Note: the PDK is modified. The flow below ran on IHP SG13G2 with a modified .lib file, in which the cells' delays, pin capacitances and power were randomly rescaled. The results are therefore not those of the original IHP SG13G2. The other PDK files (.lef, .gds, wire RC) are unchanged.

**src/rtl/uart_tx.sv**
```systemverilog
// UART transmitter: start bit, WIDTH data bits MSB first, STOP_BITS stop bits.
// Words arrive over valid/ready; a final-stop-cycle handshake chains frames with no gap.
module uart_tx #(
    parameter int WIDTH     = 8,
    parameter int DIVISOR   = 100,
    parameter int STOP_BITS = 1
) (
    input  logic             clk,
    input  logic             i_reset,
    input  logic [WIDTH-1:0] i_data,
    input  logic             i_valid,
    output logic             o_ready,
    output logic             o_tx,
    output logic             o_busy,
    output logic             o_done
);
    // state | meaning
    // IDLE  | line high, waiting for a word
    // START | start bit (low) for DIVISOR cycles
    // DATA  | shifting WIDTH bits out MSB first
    // STOP  | line high for STOP_BITS bit periods
    typedef enum logic [1:0] {IDLE, START, DATA, STOP} state_t;

    localparam int PH_W  = $clog2(DIVISOR);
    localparam int BIT_W = $clog2(WIDTH) + 1;
    localparam logic [PH_W-1:0]  PH_LAST   = PH_W'(DIVISOR - 1);
    localparam logic [BIT_W-1:0] BIT_LAST  = BIT_W'(WIDTH - 1);
    localparam logic             STOP_LAST = (STOP_BITS == 2);

    state_t           state_q;
    logic [PH_W-1:0]  phase_q;
    logic [BIT_W-1:0] bit_q;
    logic             stop_q;
    logic [WIDTH-1:0] shift_q;
    logic [WIDTH-1:0] shift_d;
    logic             tx_q;
    logic             phase_end;
    logic             last_cycle;
    logic             accept;

    assign phase_end  = (phase_q == PH_LAST);
    assign last_cycle = (state_q == STOP) && phase_end && (stop_q == STOP_LAST);
    assign o_ready    = !i_reset && ((state_q == IDLE) || last_cycle);
    assign o_busy     = !i_reset && (state_q != IDLE);
    assign o_done     = !i_reset && last_cycle;
    assign o_tx       = tx_q;
    assign accept     = i_valid && o_ready;
    assign shift_d    = shift_q << 1;

    always_ff @(posedge clk) begin
        if (i_reset) begin
            state_q <= IDLE;
            phase_q <= '0;
            bit_q   <= '0;
            stop_q  <= 1'b0;
            shift_q <= '0;
            tx_q    <= 1'b1;
        end else begin
            // Phase restarts on every bit boundary, so it stays aligned to the handshake.
            phase_q <= phase_end ? '0 : phase_q + 1'b1;
            case (state_q)
                IDLE: begin
                    phase_q <= '0;
                    if (accept) begin
                        state_q <= START;
                        shift_q <= i_data;
                        tx_q    <= 1'b0;
                    end
                end
                START: begin
                    if (phase_end) begin
                        state_q <= DATA;
                        bit_q   <= '0;
                        tx_q    <= shift_q[WIDTH-1];
                    end
                end
                DATA: begin
                    if (phase_end) begin
                        if (bit_q == BIT_LAST) begin
                            state_q <= STOP;
                            stop_q  <= 1'b0;
                            tx_q    <= 1'b1;
                        end else begin
                            bit_q   <= bit_q + 1'b1;
                            shift_q <= shift_d;
                            tx_q    <= shift_d[WIDTH-1];
                        end
                    end
                end
                STOP: begin
                    if (phase_end) begin
                        if (stop_q == STOP_LAST) begin
                            if (accept) begin
                                state_q <= START;
                                shift_q <= i_data;
                                tx_q    <= 1'b0;
                            end else begin
                                state_q <= IDLE;
                            end
                        end else begin
                            stop_q <= 1'b1;
                        end
                    end
                end
                default: state_q <= IDLE;
            endcase
        end
    end
endmodule

```
**config.mk**
```make
export PLATFORM = ihp-sg13g2
export DESIGN_NAME = uart_tx
export DESIGN_NICKNAME = d
export VERILOG_FILES = /design/src/rtl/uart_tx.sv
export SDC_FILE = /design/constraint.sdc
export NUM_CORES = 1
export LEC_CHECK = 0
export BUFFER_PORTS_ARGS = -buffer_cell sg13g2_buf_1
export CORE_MARGIN = 20
export CORE_UTILIZATION = 50
export CTS_CLUSTER_SIZE = 5
export DETAILED_ROUTE_END_ITERATION = 8
export LIB_FILES = /design/modified/sg13g2_stdcell_typ_1p20V_25C.lib
export PLACE_DENSITY = 0.71
export SLEW_MARGIN = 20
export SYNTH_ARGS = -nofsm -noshare
export SYNTH_HDL_FRONTEND = slang
export SYNTH_SLANG_ARGS = --single-unit
```
**constraint.sdc**
```tcl
create_clock -name clk -period 0.85 [get_ports clk]
set_input_delay 0.17 -clock clk [delete_from_list [all_inputs] [get_ports clk]]
set_output_delay 0.17 -clock clk [all_outputs]
set_load 0.1 [all_outputs]
```
**ihp-sg13g2_excerpts/config.mk**
```make
# From ihp-sg13g2/config.mk (excerpt)
# A value set with ?= is a default, which the design's own settings replace.
export DONT_USE_CELLS += \
sg13g2_lgcp_1 \
sg13g2_sighold \
sg13g2_slgcp_1 \
sg13g2_dfrbp_2
export IO_PLACER_V ?= Metal2
export IO_PLACER_H ?= Metal3
export CORE_MARGIN ?= 17.5
export PLACE_DENSITY ?= 0.65
export MIN_ROUTING_LAYER    ?= Metal2
export MAX_ROUTING_LAYER    ?= Metal5
```
**ihp-sg13g2_excerpts/tech.lef**
```lef
# From ihp-sg13g2/lef/sg13g2_tech.lef (excerpt)
LAYER Metal1
  TYPE ROUTING ;
  DIRECTION HORIZONTAL ;
  PITCH 0.42 ;
  WIDTH 0.16 ;
END Metal1
LAYER Metal2
  TYPE ROUTING ;
  DIRECTION VERTICAL ;
  PITCH 0.48 ;
  WIDTH 0.20 ;
END Metal2
LAYER Metal3
  TYPE ROUTING ;
  DIRECTION HORIZONTAL ;
  PITCH 0.42 ;
  WIDTH 0.20 ;
END Metal3
LAYER Metal4
  TYPE ROUTING ;
  DIRECTION VERTICAL ;
  PITCH 0.48 ;
  WIDTH 0.20 ;
END Metal4
LAYER Metal5
  TYPE ROUTING ;
  DIRECTION HORIZONTAL ;
  PITCH 0.42 ;
  WIDTH 0.20 ;
END Metal5
# From ihp-sg13g2/lef/sg13g2_stdcell.lef (excerpt)
SITE CoreSite
  CLASS CORE ;
  SIZE 0.48 BY 3.78 ;
END CoreSite
```
**ihp-sg13g2_excerpts/setRC.tcl**
```tcl
# From ihp-sg13g2/setRC.tcl (excerpt)
# Resistance in kohm and capacitance in pF, per um of wire. Final timing uses extracted values instead.
set_layer_rc -layer Metal2 -resistance 2.53519E-03 -capacitance 1.69121E-04
set_layer_rc -layer Metal3 -resistance 1.54329E-03 -capacitance 1.82832E-04
set_layer_rc -layer Metal4 -resistance 6.31424E-04 -capacitance 1.66454E-04
set_layer_rc -layer Metal5 -resistance 6.84051E-04 -capacitance 8.57431E-05
set_wire_rc -signal -resistance 2.07259E-03 -capacitance 1.73072E-04
set_wire_rc -clock -resistance 2.48603E-03 -capacitance 1.44812E-04
```
**ihp-sg13g2_excerpts/modified/cells.lib**
```liberty
/* modified .lib (not the original values) */
/* An excerpt, not the whole library; the values are the modified ones that the flow read. Cells:
   for some kinds of gate, the type with the most total area after synthesis (run 1). It also covers
   part of the worst setup path after synthesis (run 1). Some of that path's arcs have their delay
   table, with only the index points near the path's slews and loads. Further tables are examples,
   with their first few index points only. Everything else is left out. */
/* /design/modified/sg13g2_stdcell_typ_1p20V_25C.lib (modified) */
library (sg13g2_stdcell_typ_1p20V_25C) {
  delay_model : table_lookup;
  capacitive_load_unit (1,pf);
  leakage_power_unit : "1pW";
  time_unit : "1ns";
  voltage_unit : "1V";
  nom_voltage : 1.2;
  power_lut_template (POWER_7x7ds1) {
    variable_1 : input_transition_time;
    variable_2 : total_output_net_capacitance;
  }
  lu_table_template (TIMING_DELAY_7x7ds1) {
    variable_1 : input_net_transition;
    variable_2 : total_output_net_capacitance;
  }
  power_lut_template (passive_POWER_7x1ds1) {
    variable_1 : input_transition_time;
  }
  cell (sg13g2_a21oi_1) {
    area : 9.072;
    cell_leakage_power : 104.174;
    pin (Y) {
      direction : "output";
      function : "!((A1*A2)+B1)";
      timing () {
        related_pin : "A1";
        timing_sense : negative_unate;
        timing_type : combinational;
        cell_rise (TIMING_DELAY_7x7ds1) {
          index_1 ("0.0186, 0.0966");
          index_2 ("0.001, 0.0234");
          values ( \
            "0.0286152, 0.109009", \
            "0.0443152, 0.128809" \
          );
        }
      }
    }
    pin (A1) {
      direction : "input";
      capacitance : 0.00271253;
    }
    pin (A2) {
      direction : "input";
      capacitance : 0.00274454;
    }
    pin (B1) {
      direction : "input";
      capacitance : 0.00259046;
    }
  }
  cell (sg13g2_and2_1) {
    area : 9.072;
    cell_leakage_power : 90.8226;
    pin (X) {
      direction : "output";
      function : "(A*B)";
      timing () {
        related_pin : "A";
        timing_sense : positive_unate;
        timing_type : combinational;
        cell_rise (TIMING_DELAY_7x7ds1) {
          index_1 ("0.0186, 0.0966, 0.174");
          index_2 ("0.001, 0.0234, 0.039");
          values ( \
            "0.0503861, 0.102662, 0.135877", \
            "0.0748503, 0.127866, 0.161023", \
            "0.0909044, 0.144548, 0.177876" \
          );
        }
      }
    }
    pin (A) {
      direction : "input";
      capacitance : 0.00216118;
    }
    pin (B) {
      direction : "input";
      capacitance : 0.0021557;
    }
  }
  cell (sg13g2_buf_1) {
    area : 7.2576;
    pin (X) {
      direction : "output";
      function : "A";
      timing () {
        related_pin : "A";
        timing_sense : positive_unate;
        timing_type : combinational;
        cell_fall (TIMING_DELAY_7x7ds1) {
          index_1 ("0.0186, 0.0966");
          index_2 ("0.0234, 0.039");
          values ( \
            "0.0884706, 0.117075", \
            "0.116552, 0.14521" \
          );
        }
      }
    }
    pin (A) {
      direction : "input";
      capacitance : 0.00248973;
    }
  }
  cell (sg13g2_buf_2) {
    area : 9.072;
    cell_leakage_power : 110.742;
    pin (X) {
      direction : "output";
      function : "A";
    }
    pin (A) {
      direction : "input";
      capacitance : 0.00288119;
    }
  }
  cell (sg13g2_dfrbpq_1) {
    area : 48.9888;
    cell_leakage_power : 551.357;
    pin (Q) {
      direction : "output";
      function : "IQ";
      timing () {
        related_pin : "CLK";
        timing_sense : non_unate;
        timing_type : rising_edge;
        cell_rise (TIMING_DELAY_7x7ds1) {
          index_1 ("0.0186, 0.0966");
          index_2 ("0.001, 0.0234, 0.039");
          values ( \
            "0.115671, 0.163951, 0.196005", \
            "0.143473, 0.192179, 0.224319" \
          );
        }
      }
    }
    pin (CLK) {
      direction : "input";
      capacitance : 0.00240962;
      internal_power () {
        rise_power (passive_POWER_7x1ds1) {
          index_1 ("0.0186, 0.0966");
          values ( \
            "0.0141399, 0.0136454" \
          );
        }
      }
    }
    pin (D) {
      direction : "input";
      capacitance : 0.00123507;
    }
    pin (RESET_B) {
      direction : "input";
      capacitance : 0.00442539;
    }
    ff (IQ,IQN) {
      clear : "RESET_B'";
      clocked_on : "CLK";
      next_state : "D";
    }
  }
  cell (sg13g2_inv_1) {
    area : 5.4432;
    cell_leakage_power : 64.8933;
    pin (Y) {
      direction : "output";
      function : "!(A)";
      timing () {
        related_pin : "A";
        timing_sense : negative_unate;
        timing_type : combinational;
        cell_rise (TIMING_DELAY_7x7ds1) {
          index_1 ("0.0186, 0.0966, 0.174");
          index_2 ("0.001, 0.0234, 0.039");
          values ( \
            "0.0164518, 0.0679175, 0.10251", \
            "0.0318667, 0.101903, 0.137874", \
            "0.0395674, 0.128824, 0.16899" \
          );
        }
      }
    }
    pin (A) {
      direction : "input";
      capacitance : 0.00324022;
    }
  }
  cell (sg13g2_mux2_1) {
    area : 18.144;
    cell_leakage_power : 189.681;
    pin (X) {
      direction : "output";
      function : "(!S*A0)+(S*A1)";
      timing () {
        related_pin : "A0";
        timing_sense : positive_unate;
        timing_type : combinational;
        cell_rise (TIMING_DELAY_7x7ds1) {
          index_1 ("0.0186, 0.0966");
          index_2 ("0.001, 0.0234, 0.039");
          values ( \
            "0.0637652, 0.120764, 0.156591", \
            "0.0924288, 0.149696, 0.185601" \
          );
        }
      }
      internal_power () {
        related_pin : "S";
        rise_power (POWER_7x7ds1) {
          index_1 ("0.0186, 0.0966");
          index_2 ("0.001, 0.0234");
          values ( \
            "0.0135244, 0.0140915", \
            "0.0133883, 0.0139266" \
          );
        }
      }
    }
    pin (A0) {
      direction : "input";
      capacitance : 0.00291958;
    }
    pin (A1) {
      direction : "input";
      capacitance : 0.00302884;
    }
    pin (S) {
      direction : "input";
      capacitance : 0.00530283;
    }
  }
  cell (sg13g2_nand2b_1) {
    area : 9.072;
    cell_leakage_power : 70.7399;
    pin (Y) {
      direction : "output";
      function : "!(!A_N*B)";
    }
    pin (A_N) {
      direction : "input";
      capacitance : 0.00170406;
    }
    pin (B) {
      direction : "input";
      capacitance : 0.00229928;
    }
  }
  cell (sg13g2_nand4_1) {
    area : 10.8864;
    pin (Y) {
      direction : "output";
      function : "!(A*B*C*D)";
      timing () {
        related_pin : "D";
        timing_sense : negative_unate;
        timing_type : combinational;
        cell_fall (TIMING_DELAY_7x7ds1) {
          index_1 ("0.0186, 0.0966");
          index_2 ("0.001, 0.0234");
          values ( \
            "0.0613877, 0.193059", \
            "0.0805076, 0.214589" \
          );
        }
      }
    }
    pin (A) {
      direction : "input";
      capacitance : 0.00218198;
    }
    pin (B) {
      direction : "input";
      capacitance : 0.00228786;
    }
    pin (C) {
      direction : "input";
      capacitance : 0.00230209;
    }
    pin (D) {
      direction : "input";
      capacitance : 0.0022795;
    }
  }
  cell (sg13g2_nor2b_1) {
    area : 9.072;
    cell_leakage_power : 147.192;
    pin (Y) {
      direction : "output";
      function : "!(A+!B_N)";
      internal_power () {
        related_pin : "B_N";
        rise_power (POWER_7x7ds1) {
          index_1 ("0.0186, 0.0966, 0.174");
          index_2 ("0.001, 0.0234, 0.039");
          values ( \
            "0.00532632, 0.0055305, 0.00551592", \
            "0.0052047, 0.00546605, 0.00558041", \
            "0.00516399, 0.00540404, 0.00541237" \
          );
        }
      }
    }
    pin (A) {
      direction : "input";
      capacitance : 0.00301118;
    }
    pin (B_N) {
      direction : "input";
      capacitance : 0.00233391;
    }
  }
  cell (sg13g2_nor3_1) {
    area : 9.072;
    pin (Y) {
      direction : "output";
      function : "!(A+B+C)";
      timing () {
        related_pin : "B";
        timing_sense : negative_unate;
        timing_type : combinational;
        cell_rise (TIMING_DELAY_7x7ds1) {
          index_1 ("0.0186, 0.0966");
          index_2 ("0.039, 0.0648, 0.108, 0.18");
          values ( \
            "0.374375, 0.581572, 0.928685, 1.50718", \
            "0.401144, 0.609003, 0.956736, 1.53517" \
          );
        }
      }
    }
    pin (A) {
      direction : "input";
      capacitance : 0.00310131;
    }
    pin (B) {
      direction : "input";
      capacitance : 0.00311293;
    }
    pin (C) {
      direction : "input";
      capacitance : 0.00298572;
    }
  }
  cell (sg13g2_o21ai_1) {
    area : 9.072;
    cell_leakage_power : 70.9184;
    pin (Y) {
      direction : "output";
      function : "!((A1+A2)*B1)";
      timing () {
        related_pin : "A1";
        timing_sense : negative_unate;
        timing_type : combinational;
        cell_rise (TIMING_DELAY_7x7ds1) {
          index_1 ("0.0186, 0.0966");
          index_2 ("0.001, 0.0234");
          values ( \
            "0.0574837, 0.192319", \
            "0.0819995, 0.220188" \
          );
        }
      }
    }
    pin (A1) {
      direction : "input";
      capacitance : 0.00279839;
    }
    pin (A2) {
      direction : "input";
      capacitance : 0.0027727;
    }
    pin (B1) {
      direction : "input";
      capacitance : 0.00266399;
    }
  }
  cell (sg13g2_or4_1) {
    area : 14.5152;
    cell_leakage_power : 116.662;
    pin (X) {
      direction : "output";
      function : "(A+B+C+D)";
      timing () {
        related_pin : "D";
        timing_sense : positive_unate;
        timing_type : combinational;
        cell_fall (TIMING_DELAY_7x7ds1) {
          index_1 ("0.0186, 0.0966");
          index_2 ("0.001, 0.0234");
          values ( \
            "0.0759872, 0.122817", \
            "0.089951, 0.136972" \
          );
        }
      }
    }
    pin (A) {
      direction : "input";
      capacitance : 0.00191501;
    }
    pin (B) {
      direction : "input";
      capacitance : 0.00184789;
    }
    pin (C) {
      direction : "input";
      capacitance : 0.00182365;
    }
    pin (D) {
      direction : "input";
      capacitance : 0.00176289;
    }
  }
  cell (sg13g2_tiehi) {
    area : 7.2576;
    cell_leakage_power : 69.0987;
    pin (L_HI) {
      direction : "output";
      function : "1";
    }
  }
  cell (sg13g2_xor2_1) {
    area : 14.5152;
    cell_leakage_power : 112.738;
    pin (X) {
      direction : "output";
      function : "(A^B)";
      timing () {
        related_pin : "A";
        timing_sense : non_unate;
        timing_type : combinational;
        cell_rise (TIMING_DELAY_7x7ds1) {
          index_1 ("0.0186, 0.0966, 0.174");
          index_2 ("0.001, 0.0234, 0.039");
          values ( \
            "0.0328867, 0.106774, 0.157378", \
            "0.0489102, 0.12531, 0.176079", \
            "0.058716, 0.140913, 0.192107" \
          );
        }
      }
    }
    pin (A) {
      direction : "input";
      capacitance : 0.00448131;
    }
    pin (B) {
      direction : "input";
      capacitance : 0.00400578;
    }
  }
}
```
The following results are with the modified .lib, not the original.
## Use of the excerpt's cells after synthesis (run 1)

Instances and area:

| library cell | count | area of all instances (um2) |
|---|---|---|
| dfrbpq_1 | 22 | 1077.8 |
| mux2_1 | 16 | 290.3 |
| nor2b_1 | 19 | 172.4 |
| a21oi_1 | 10 | 90.7 |
| xor2_1 | 4 | 58.1 |
| and2_1 | 5 | 45.4 |
| nand2b_1 | 5 | 45.4 |
| o21ai_1 | 4 | 36.3 |
| or4_1 | 2 | 29.0 |
| buf_2 | 3 | 27.2 |
| nor3_1 | 3 | 27.2 |
| buf_1 | 3 | 21.8 |
| inv_1 | 4 | 21.8 |
| nand4_1 | 2 | 21.8 |
| tiehi | 1 | 7.3 |
| other types (11) | 37 | 342.9 |
| total | 140 | 2315.1 |

## Slew, load and delay along the worst setup path after synthesis (run 1)

OpenSTA, ideal clock, no wires.

- Kind: reg-to-output
- Launch clock arrival: 0.0000 ns

Arc by arc:

| library cell | pins | edge in and out | slew at the input (ns) | fanout | load capacitance (pF) | cell delay (ns) |
|---|---|---|---|---|---|---|
| dfrbpq_1 | CLK to Q | rise to rise | 0.0000 | 3 | 0.0086 | 0.1253 |
| nand4_1 | D to Y | rise to fall | 0.0342 | 2 | 0.0045 | 0.0859 |
| or4_1 | D to X | fall to fall | 0.0671 | 2 | 0.0050 | 0.0930 |
| buf_1 | A to X | fall to fall | 0.0262 | 10 | 0.0262 | 0.0963 |
| nor3_1 | B to Y | fall to rise | 0.0723 | 1 | 0.1000 | 0.8836 |

- Arrival time: 1.2841 ns
- Required time: 0.6800 ns
- Setup slack: -0.6041 ns

The following results are with the modified .lib, not the original.
==> run metrics, run 1 <==
Slew Limit Fails=0; pwr/cell area=858 mW/mm^2; Final Non-Filler Cells=199; dominant cell type by area after synthesis=dfrbpq_1; Yosys reg bits=22; Place WS=0.0119 ns; slowest CP cell=dfrbpq_2; TritonCTS clock tree=built; fraction of layout cells with a size suffix above 1=13.1%; Worst Hold Class=in -> reg; P_int=approximately 2.1 mW; switching power share of the total=between 10 and 15%; root buffer cell=buf_2; max cap viols=0; post-synthesis mux area share=12.5%; failing checks=setup timing; routing usage on Metal3=a little over 7%; CTS buffer count=5; Finished Core Util=65.7%; largest net degree at the start of global routing=9; initial antenna violation count=0; Core Region=approximately 0.0043 sq mm; Metal4 usage=0%; Max IR drop VDD=7.37 mV; post-layout minimum cycle time=0.963 ns; largest family of logic cells by synthesized area=simple AND/OR/NAND/NOR gates; H-tree levels=2; worst r2r src=phase_q[1]$_SDFF_PP0_; vias per inst=5.29; cell area after synthesis=0.00232 sq mm; final setup fails=4; Congestion Overflow GR=0; final total power=2.45 mW; CP delay by family, top=simple AND/OR/NAND/NOR gates; Metal2 GRT Util=12.9%; Area after DPL=0.00273 sq mm; Startpoint Class=register; Clk pwr share=16.5%; CP endpoint kind=primary output; Slew @ Worst Pin=0.193 ns; Vias=1052; DR WL/cell=19.4 microns; f_max=1.04 GHz; share of the synthesized area in the top cell type=46.6%; Ports=15; Most Used Layer, Global Route=Metal2; P&R area growth vs syn=23.5%; cell area after layout=0.00286 sq mm; dpl cells=187; RSZ-0062 raised after global routing=yes; worst path buffer plus inverter count=2; CP max FO=4; clock latency on the worst-skew pair=0.16 ns; sequential share of power=approximately three quarters; Compound-Gate Fraction of Synth Area=8.31%; final worst slack=-0.113 ns; WS Path Type=reg -> out; die area=about 0.012 sq mm; Final Cycle Share=113%; Setup Skew=0.00155 ns; gr usage total=4.83%; critical-path cell list=nand4_1 > or4_1 > buf_2 > nor3_2 > buf_8; Leakage=114 nW; initial drt markers=96; Area contributors post-synth=dfrbpq_1 (47%), mux2_1 (13%), nor2b_1 (7.4%); Die Ht=108 microns; Well Taps=0; synth unique cells=26; final net count=210; Diodes inserted=0; simple-gate share of the synthesized area=between 20 and 25%; Syn Inst Count=140; final setup TNS=-0.249 ns; synthesized area per cell=16.5 sq um; Antenna Nets Post-Route=0; row cnt=17; HP Start=i_valid; fill count=234; Data arrival, critical path=0.79 ns; Sw Pwr=around 0.32 mW; outcome=complete, but fails checks; synth warn=1; Seq/Total Area, Yosys=46.6%; total wire length=3850 microns; DRC=0; Port-buffer cells=14; max-fanout violation count=0; first drt pass iteration count=4; CTS clock-pin slew for the worst setup and hold paths=~0.050 ns; post-synthesis xor/xnor area fraction=4.39%; max_slew headroom=92.3%; FF+latch area=0.00109 sq mm; vias in the first global route=1079; CTS max path bufs=2; GP Congestion=~0.49; final hold violation count=0; WP data required=0.68 ns; max incr delay on CP=0.15 ns; CP Launch Point=phase_q[1]$_SDFF_PP0_; first-pass GRT wire length=~6400 microns; Gate power share=just under 9%; clock sink count=22; footprint of the multi-input gates=0.00118 sq mm; Hold WS=0.183 ns; Die W=108 microns; HPWL after DPL=2970 microns; Initial Util=between 50% and 60%
-- per-layer routing --
layer	vias up	wire, microns
Metal5	-	0
Metal4	0	82
Metal3	18	1640
Metal2	449	2140
Metal1	585	-
-- final cells by class --
class                      count  area share, %
multi-input combinational    107           41.2
timing repair buffer          37           12.3
clock buffer                   7           2.09
inverter                       4          0.825
tie                           22           5.58
sequential                    22           38.0
-- path summary, 6_finish.rpt --
| path | end | cells after the start | slack, ns |
|---|---|---|---|
| worst max-delay path | o_done | 5 | -0.11 |
| worst min-delay path | state_q[0]$_SDFFE_PP0P_ | 3 | 0.18 |
| worst max register to register | bit_q[0]$_SDFFE_PP0P_ | 8 | -0.02 |
| worst min register to register | phase_q[6]$_SDFF_PP0_ | 2 | 0.23 |
-- power by group through the flow --
stage / Clock (mW) / Combinational (mW) / Sequential [mW]
2_1_floorplan: 0 / 0.134 / 1.87
3_3_place_gp: 0 / 0.197 / 1.86
3_5_place_dp: 0 / 0.202 / 1.86
4_1_cts: 0.418 / 0.206 / 1.83
5_1_grt: 0.456 / 0.232 / 1.83
6_report: 0.404 / 0.214 / 1.84
-- layout by cell type, fill, tap and decap left out, drive strengths merged, types with 2 or more instances in the layout --
cell / n
nand3: 4
dfrbpq: 22
or2: 2
mux2: 16
nand2: 6
buf: 44
a21oi: 10
nor2: 15
inv: 4
or4: 2
o21ai: 4
nand4: 2
xor2: 4
nor3: 3
nor2b: 19
nand2b: 5
a21o: 2
tiehi: 22
xnor2: 3
a221oi: 2
and2: 5
-- worst reg2reg max path, delay by kind of cell, from the launching register on --
kind            cells  stage delay (ns)
simple gates        3             0.30
buf+inv             3             0.24
compound gates      2             0.10
flops               1             0.15
-- cell families (layout without fill, tap and decap cells) --
group                     Yosys count  count (layout)
AOI/OAI and AO/OA                  19              19
xor gates and xnor gates            7               7
buffers and inverters              10              48
DFF                                22              22
muxes                              16              16
other                               1              22
and+or+nand+nor                    65              65
-- timing repair --
item,4_1_cts,5_1_grt
setup buffers,2,3
hold buffers,0,0
resized for setup,2,6
pin swaps,2,3
endpoints found under the setup margin,2,16
-- cell usage after synthesis --
library cell / number
inv_1: 4
a221oi_1: 2
xor2_1: 4
xnor2_1: 3
or2_1: 2
nor3_1: 3
buf_1: 3
nor2_1: 14
nor4_1: 1
and3_1: 1
buf_2: 3
nor2b_1: 19
nor2_2: 1
a21oi_1: 10
and2_1: 5
nand3_1: 4
nand2b_1: 5
a22oi_1: 1
tiehi: 1
dfrbpq_1: 22
o21ai_1: 4
nand2_1: 6
nand4_1: 2
or4_1: 2
mux2_1: 16
a21o_1: 2
-- state kept, by name, summed over array words and instances, names as in the netlist --
register / count
bit_q: 4
phase_q: 7
shift_q: 8
o_tx: 1
state_q: 2
Note: power is estimated with default switching activity, not from simulation.
==> run 2, diff against run 1 <==
--- a/config.mk
+++ b/config.mk
@@ -7,11 +7,11 @@
 export LEC_CHECK = 0
 export BUFFER_PORTS_ARGS = -buffer_cell sg13g2_buf_1
 export CORE_MARGIN = 20
-export CORE_UTILIZATION = 50
+export CORE_UTILIZATION = 55
 export CTS_CLUSTER_SIZE = 5
 export DETAILED_ROUTE_END_ITERATION = 8
 export LIB_FILES = /design/modified/sg13g2_stdcell_typ_1p20V_25C.lib
-export PLACE_DENSITY = 0.71
+export PLACE_DENSITY = 0.88
 export SLEW_MARGIN = 20
 export SYNTH_ARGS = -nofsm -noshare
 export SYNTH_HDL_FRONTEND = slang
The following results are with the modified .lib, not the original.
==> run 2 against run 1 <==
Effect of this change:
- critical endpoint is now o_ready
- largest power group unchanged
- via count is 6.9% higher
- the flow still finishes with violations (setup timing)
- register-to-register slack worse by 0.02 ns
- largest cell class unchanged
- setup slack worse by 0.055 ns
- cell count is 1.0% lower
==> run metrics, run 2 (synthesis results as in run 1) <==
CP endpoint kind=primary output (unchanged); initial antenna violation count=0 (unchanged); Hold Path Depth=3 (unchanged); most flop-heavy register=shift_q (unchanged); die area=0.0110 sq mm (was 0.0117 sq mm); WS Path Type=reg -> out (unchanged); max cap viols=0 (unchanged); Metal3 wire length=1620 microns (was 1640 microns); Place WS=-0.0228 ns (was 0.0119 ns); CTS buffer count=5 (unchanged); critical-path cell list=nand4_1 > or4_1 > o21ai_1 > nor2b_2 > buf_8 (was nand4_1 > or4_1 > buf_2 > nor3_2 > buf_8); CP max FO=3 (was 4); final worst slack=-0.167 ns (was -0.113 ns); slowest CP cell=dfrbpq_2 (unchanged); Final Cycle Share=120% (was 113%); WL Metal2=2240 microns (was 2140 microns); WL Metal4=220 microns (was 82 microns); Antenna Nets Post-Route=0 (unchanged); HP Start=i_valid (unchanged); fraction of layout cells with a size suffix above 1=12.7% (was 13.1%); pwr/cell area=858 mW/mm^2 (about the same); Vias=1125 (was 1052); CTS clock-pin slew for the worst setup and hold paths=0.05 ns (about the same); Die Ht=105 microns (was 108 microns); Startpoint Class=register (unchanged); Congestion Overflow GR=0 (unchanged); Leakage=83.4 nW (was 114 nW); Sw Pwr=0.322 mW (was 0.317 mW); root buffer cell=buf_2 (unchanged); worst path buffer plus inverter count=1 (was 2); max-fanout violation count=0 (unchanged); RSZ-0062 raised after global routing=yes (unchanged); FF-to-FF path depth=8 (unchanged); footprint of the multi-input gates=0.00119 sq mm (was 0.00118 sq mm); Hold WS=0.186 ns (was 0.183 ns); Setup Skew=0.00672 ns (was 0.00155 ns); Core Region=0.00389 sq mm (was 0.00435 sq mm); CP delay by family, top=simple AND/OR/NAND/NOR gates (unchanged); WP data required=0.68 ns (about the same); initial drt markers=116 (was 96); max layer used=Metal4 (unchanged); Initial Util=59.5% (was 53.2%); H-tree levels=2 (unchanged); top flop regs=shift_q: 8 flops, phase_q: 7 flops, bit_q: 4 flops (unchanged); P_int=2.13 mW (was 2.14 mW); GP Congestion=0.507 (was 0.494); max_slew headroom=92.6% (was 92.3%); post-layout minimum cycle time=1.02 ns (was 0.963 ns); Diodes inserted=0 (unchanged); r2r setup slk=-0.04 ns (was -0.02 ns); TritonCTS clock tree=built (unchanged); Worst Hold Class=in -> reg (unchanged); largest net degree at the start of global routing=9 (unchanged); clock sink count=22 (unchanged); Data arrival, critical path=0.85 ns (was 0.79 ns); total wire length=4080 microns (was 3850 microns); Slew @ Worst Pin=0.186 ns (was 0.193 ns); HPWL after DPL=3130 microns (was 2970 microns); commonest non-fill, non-tap cell in the layout=buf_1 (unchanged); Max IR drop VDD=8.19 mV (was 7.37 mV); Ports=15 (unchanged); outcome=complete, but fails checks (unchanged); first-pass GRT wire length=6390 microns (was 6400 microns); Clk pwr share=16.6% (was 16.5%); Hold Path End=state_q[0]$_SDFFE_PP0P_ (unchanged); max incr delay on CP=0.15 ns (about the same); row cnt=16 (was 17); switching power share of the total=13.1% (was 12.9%); Slew Limit Fails=0 (unchanged); max reg flops=8 (unchanged); vias per inst=5.71 (was 5.29); Die W=105 microns (was 108 microns); fill count=182 (was 234); vias in the first global route=1096 (was 1079); Gate power share=8.7% (about the same); first drt pass iteration count=4 (unchanged); commonest non-fill, non-tap cells in the layout=buf_1 (28), tiehi (22), nor2b_1 (18), dfrbpq_1 (18), mux2_1 (16) (was buf_1 (28), tiehi (22), nor2b_1 (18)); DR WL/cell=20.7 microns (was 19.4 microns); final hold violation count=0 (unchanged); sequential share of power=74.7% (was 74.8%); P&R area growth vs syn=23.5% (unchanged); final setup fails=5 (was 4); f_max=0.983 GHz (was 1.04 GHz); FF+latch area=0.00109 sq mm (about the same); failing checks=setup timing (unchanged); gr usage total=5.31% (was 4.83%); Port-buffer cells=14 (unchanged); clock latency on the worst-skew pair=0.16 ns (about the same); worst r2r src=phase_q[1]$_SDFF_PP0_ (unchanged); CTS max path bufs=2 (unchanged); final net count=208 (was 210); DRC=0 (unchanged); RR Endpoint=bit_q[0]$_SDFFE_PP0P_ (unchanged); Well Taps=0 (unchanged)
==> run 2: cell types whose count changed in the layout (fill, tap and decap cells not counted) <==
cell	change
dfrbpq_2	-1
buf_2	-2
dfrbpq_1	+1
nand2b_2	+2
nand2b_1	-2
buf_8	+1
buf_4	-1
==> run 2: how the worst max path moves through the flow <==
stage                          startpoint                      end  slack (ns)  cells past startpoint
finish              phase_q[1]$_SDFF_PP0_                  o_ready       -0.17                      5
global route        phase_q[1]$_SDFF_PP0_                  o_ready       -0.22                      5
CTS                 phase_q[0]$_SDFF_PP0_                  o_ready       -0.11                      5
detailed placement                i_valid  shift_q[7]$_SDFFE_PP0P_       -0.02                      5
global placement    bit_q[1]$_SDFFE_PP0P_  shift_q[3]$_SDFFE_PP0P_        0.03                      5
floorplan           phase_q[1]$_SDFF_PP0_                   o_done       -0.15                      4
==> run 2: timing repair <==
action	4_1_cts	5_1_grt
setup buffers	5	2
setup endpoints to repair	12	15
pin swaps	3	4
resized for setup	3	6
hold buffers	0	0
==> run 2: worst reg2reg max path, stage delays in order (launching register included) <==
cell and delay, ns:
dfrbpq_2 0.15, nand4_1 0.11, buf_1 0.08, buf_1 0.05
nor4_1 0.15, buf_1 0.11, a21o_1 0.06, a22oi_1 0.04
nor2_1 0.05
==> run 2: final cells by class <==
| cell class | count | share of cell area [%] |
|---|---|---|
| multi-input cells | 107 | 41.6 |
| flip-flops and latches | 22 | 37.9 |
| tie cells | 22 | 5.58 |
| repair buffers | 35 | 12.0 |
| clock buffers | 7 | 2.09 |
| inverters | 4 | 0.825 |
==> run 2: per-layer routing <==
| layer | vias up | GRT usage (%) |
|---|---|---|
| Metal5 | - | 0 |
| Metal4 | 0 | 0.181 |
| Metal3 | 46 | 7.80 |
| Metal2 | 493 | 14.1 |
| Metal1 | 586 | - |
==> run 2: power groups by stage <==
stage / clock (mW) / sequential [mW] / combinational (mW)
floorplan: 0 / 1.87 / 0.134
global placement: 0 / 1.86 / 0.193
detailed placement: 0 / 1.86 / 0.200
CTS: 0.418 / 1.83 / 0.209
global route: 0.447 / 1.83 / 0.229
finish: 0.407 / 1.83 / 0.214
==> run 2: metrics by stage <==
stage / util, % / std cells / cell area, sq um / TNS, ns / total power [mW]
6_report: 73.5 / 197 / 2860 / -0.403 / 2.45
3_5_place_dp: 69.5 / 183 / 2700 / -0.126 / 2.06
5_1_grt: 73.5 / 197 / 2860 / -0.649 / 2.51
4_1_cts: 72.5 / 195 / 2820 / -0.216 / 2.46
2_1_floorplan: - / 161 / 2490 / -0.278 / 2.00
3_3_place_gp: 69.5 / 183 / 2700 / 0 / 2.05
==> run 3, diff against run 2 <==
--- a/config.mk
+++ b/config.mk
@@ -5,7 +5,7 @@
 export SDC_FILE = /design/constraint.sdc
 export NUM_CORES = 1
 export LEC_CHECK = 0
-export BUFFER_PORTS_ARGS = -buffer_cell sg13g2_buf_1
+export BUFFER_PORTS_ARGS = -buffer_cell sg13g2_buf_2
 export CORE_MARGIN = 20
 export CORE_UTILIZATION = 55
 export CTS_CLUSTER_SIZE = 5
The following results are with the modified .lib, not the original.
==> run 3 against run 2 <==
Effect of this change:
- hold slack improved by 0.0092 ns
- first-iteration DRC count decreased by 24%
- the run still ends with setup timing unresolved
- sequential share of layout area decreased by 1.3 points
- core utilization increased by 2.8 points
- sequential cell count unchanged
- total power increased by 0.83%
- highest routed layer unchanged
- clock power decreased by 2%
- die area unchanged
- count of clock-buffer cells in the layout unchanged
- cell count increased by 1.5%
- clock skew decreased by 0.0025 ns
==> run metrics, run 3 (synthesis results as in run 1) <==
failing checks=setup timing (unchanged); Ports=15 (unchanged); CTS max path bufs=2 (unchanged); Core Region=0.00389 sq mm (unchanged); fraction of layout cells with a size suffix above 1=18.0% (was 12.7%); sequential share of power=74.2% (was 74.7%); CTS clock-pin slew for the worst setup and hold paths=0.05 ns (about the same); P_int=2.16 mW (was 2.13 mW); vias per inst=5.52 (was 5.71); Sw Pwr=0.318 mW (was 0.322 mW); Vias=1104 (was 1125); Finished Core Util=76.3% (was 73.5%); Data arrival, critical path=0.84 ns (was 0.85 ns); TritonCTS clock tree=built (unchanged); Die Ht=105 microns (unchanged); HPWL after DPL=3130 microns (about the same); final hold violation count=0 (unchanged); Final Non-Filler Cells=200 (was 197); Clk pwr share=16.1% (was 16.6%); Startpoint Class=register (unchanged); r2r setup slk=-0.03 ns (was -0.04 ns); Slew Limit Fails=0 (unchanged); max cap viols=0 (unchanged); clock sink count=22 (unchanged); final setup fails=12 (was 5); Congestion Overflow GR=0 (unchanged); Port-buffer cells=14 (unchanged); DR WL/cell=20.4 microns (was 20.7 microns); CP endpoint kind=primary output (unchanged); Initial Util=59.5% (unchanged); Final Cycle Share=119% (was 120%); Max IR drop VDD=6.72 mV (was 8.19 mV); Hold Path Depth=3 (unchanged); FF-to-FF path depth=8 (unchanged); Slew @ Worst Pin=0.175 ns (was 0.186 ns); RSZ-0062 raised after global routing=yes (unchanged); Well Taps=0 (unchanged); CTS buffer count=5 (unchanged); Antenna Nets Post-Route=0 (unchanged); switching power share of the total=12.9% (was 13.1%); gr usage total=5.74% (was 5.31%); pwr/cell area=834 mW/mm^2 (was 858 mW/mm^2); H-tree levels=2 (unchanged); initial drt markers=88 (was 116); total wire length=4090 microns (was 4080 microns); f_max=0.992 GHz (was 0.983 GHz); WS Path Type=reg -> out (unchanged); dpl cells=187 (was 183); Die W=105 microns (unchanged); max reg flops=8 (unchanged); Diodes inserted=0 (unchanged); vias in the first global route=1145 (was 1096); Worst Hold Class=in -> reg (unchanged); outcome=complete, but fails checks (unchanged); largest net degree at the start of global routing=9 (unchanged); first drt pass iteration count=4 (unchanged); top flop regs=shift_q: 8 flops, phase_q: 7 flops, bit_q: 4 flops (unchanged); commonest non-fill, non-tap cell in the layout=tiehi (was buf_1); clock latency on the worst-skew pair=0.16 ns (about the same); commonest non-fill, non-tap cells in the layout=tiehi (22), buf_1 (21), buf_2 (19) (was buf_1 (28), tiehi (22), nor2b_1 (18), dfrbpq_1 (18), mux2_1 (16)); first-pass GRT wire length=6930 microns (was 6390 microns); final setup TNS=-0.547 ns (was -0.403 ns); initial antenna violation count=0 (unchanged); max_slew headroom=93.0% (was 92.6%); Setup Skew=0.00421 ns (was 0.00672 ns); Gate power share=9.7% (was 8.7%); Place WS=-0.0597 ns (was -0.0228 ns); final total power=2.47 mW (was 2.45 mW); final net count=211 (was 208); CP max FO=2 (was 3); max-fanout violation count=0 (unchanged); die area=0.0110 sq mm (unchanged); final worst slack=-0.158 ns (was -0.167 ns); DRC=0 (unchanged); most flop-heavy register=shift_q (unchanged); P&R area growth vs syn=28.1% (was 23.5%); Leakage=80.4 nW (was 83.4 nW); GP Congestion=0.500 (was 0.507); root buffer cell=buf_2 (unchanged); hold_buf cts=0 (unchanged); post-layout minimum cycle time=1.01 ns (was 1.02 ns); row cnt=16 (unchanged); WP data required=0.68 ns (about the same)
## run 3: cell types whose count changed in the layout (fill, tap and decap cells not counted)
cell / before / now
buf_16: 0 / 3
nand2b_1: 3 / 4
buf_2: 9 / 19
dfrbpq_1: 18 / 17
dfrbpq_2: 4 / 5
a21oi_1: 10 / 9
nand2b_2: 2 / 1
buf_1: 28 / 21
a21oi_2: 0 / 1
buf_8: 5 / 2
## run 3: critical path: stages (launching register included)
cell and delay [ns]:
dfrbpq_2 0.15, nand4_1 0.10, or4_1 0.11, buf_1 0.07, nor3_2 0.15, buf_16 0.11
## run 3: power by group through the flow
stage	Combinational, mW	Sequential, mW	Clock (mW)
finish	0.240	1.84	0.399
global route	0.256	1.83	0.448
CTS	0.235	1.83	0.409
detailed placement	0.224	1.86	0
global placement	0.217	1.86	0
floorplan	0.134	1.87	0
## run 3: routing by layer
layer	share of wire (%)	wire length (microns)	GRT usage, %
Metal4	2.8	114	0
Metal5	0	0	0
Metal3	39	1600	7.90
Metal2	58	2370	16.2
## run 3: what timing repair did
action | in CTS | in global routing
setup endpoints to repair | 12 | 18
gates resized for setup | 5 | 6
setup buffers | 5 | 1
pin swaps | 4 | 4
gates cloned | 0 | 0
## run 3: layout make-up
cell class	instances	area, sq um
clock buffers	7	59.9
tie cells	22	160
inverters	4	23.6
fillers	164	924
multi-input cells	107	1190
repair buffers	38	448
flip-flops and latches	22	1090
## run 3: metrics by stage
step / hold WS, ns / area (sq um)
6_report: 0.195 / 2970
5_1_grt: 0.188 / 2970
4_1_cts: 0.186 / 2940
3_5_place_dp: 0.213 / 2800
3_3_place_gp: 0.211 / 2800
2_1_floorplan: 0.192 / 2490
## run 3: worst paths after layout
path | from | endpoint
min | i_valid | state_q[0]$_SDFFE_PP0P_
min reg2reg | bit_q[2]$_SDFFE_PP0P_ | bit_q[2]$_SDFFE_PP0P_
max | phase_q[6]$_SDFF_PP0_ | o_done
max reg2reg | phase_q[6]$_SDFF_PP0_ | shift_q[6]$_SDFFE_PP0P_
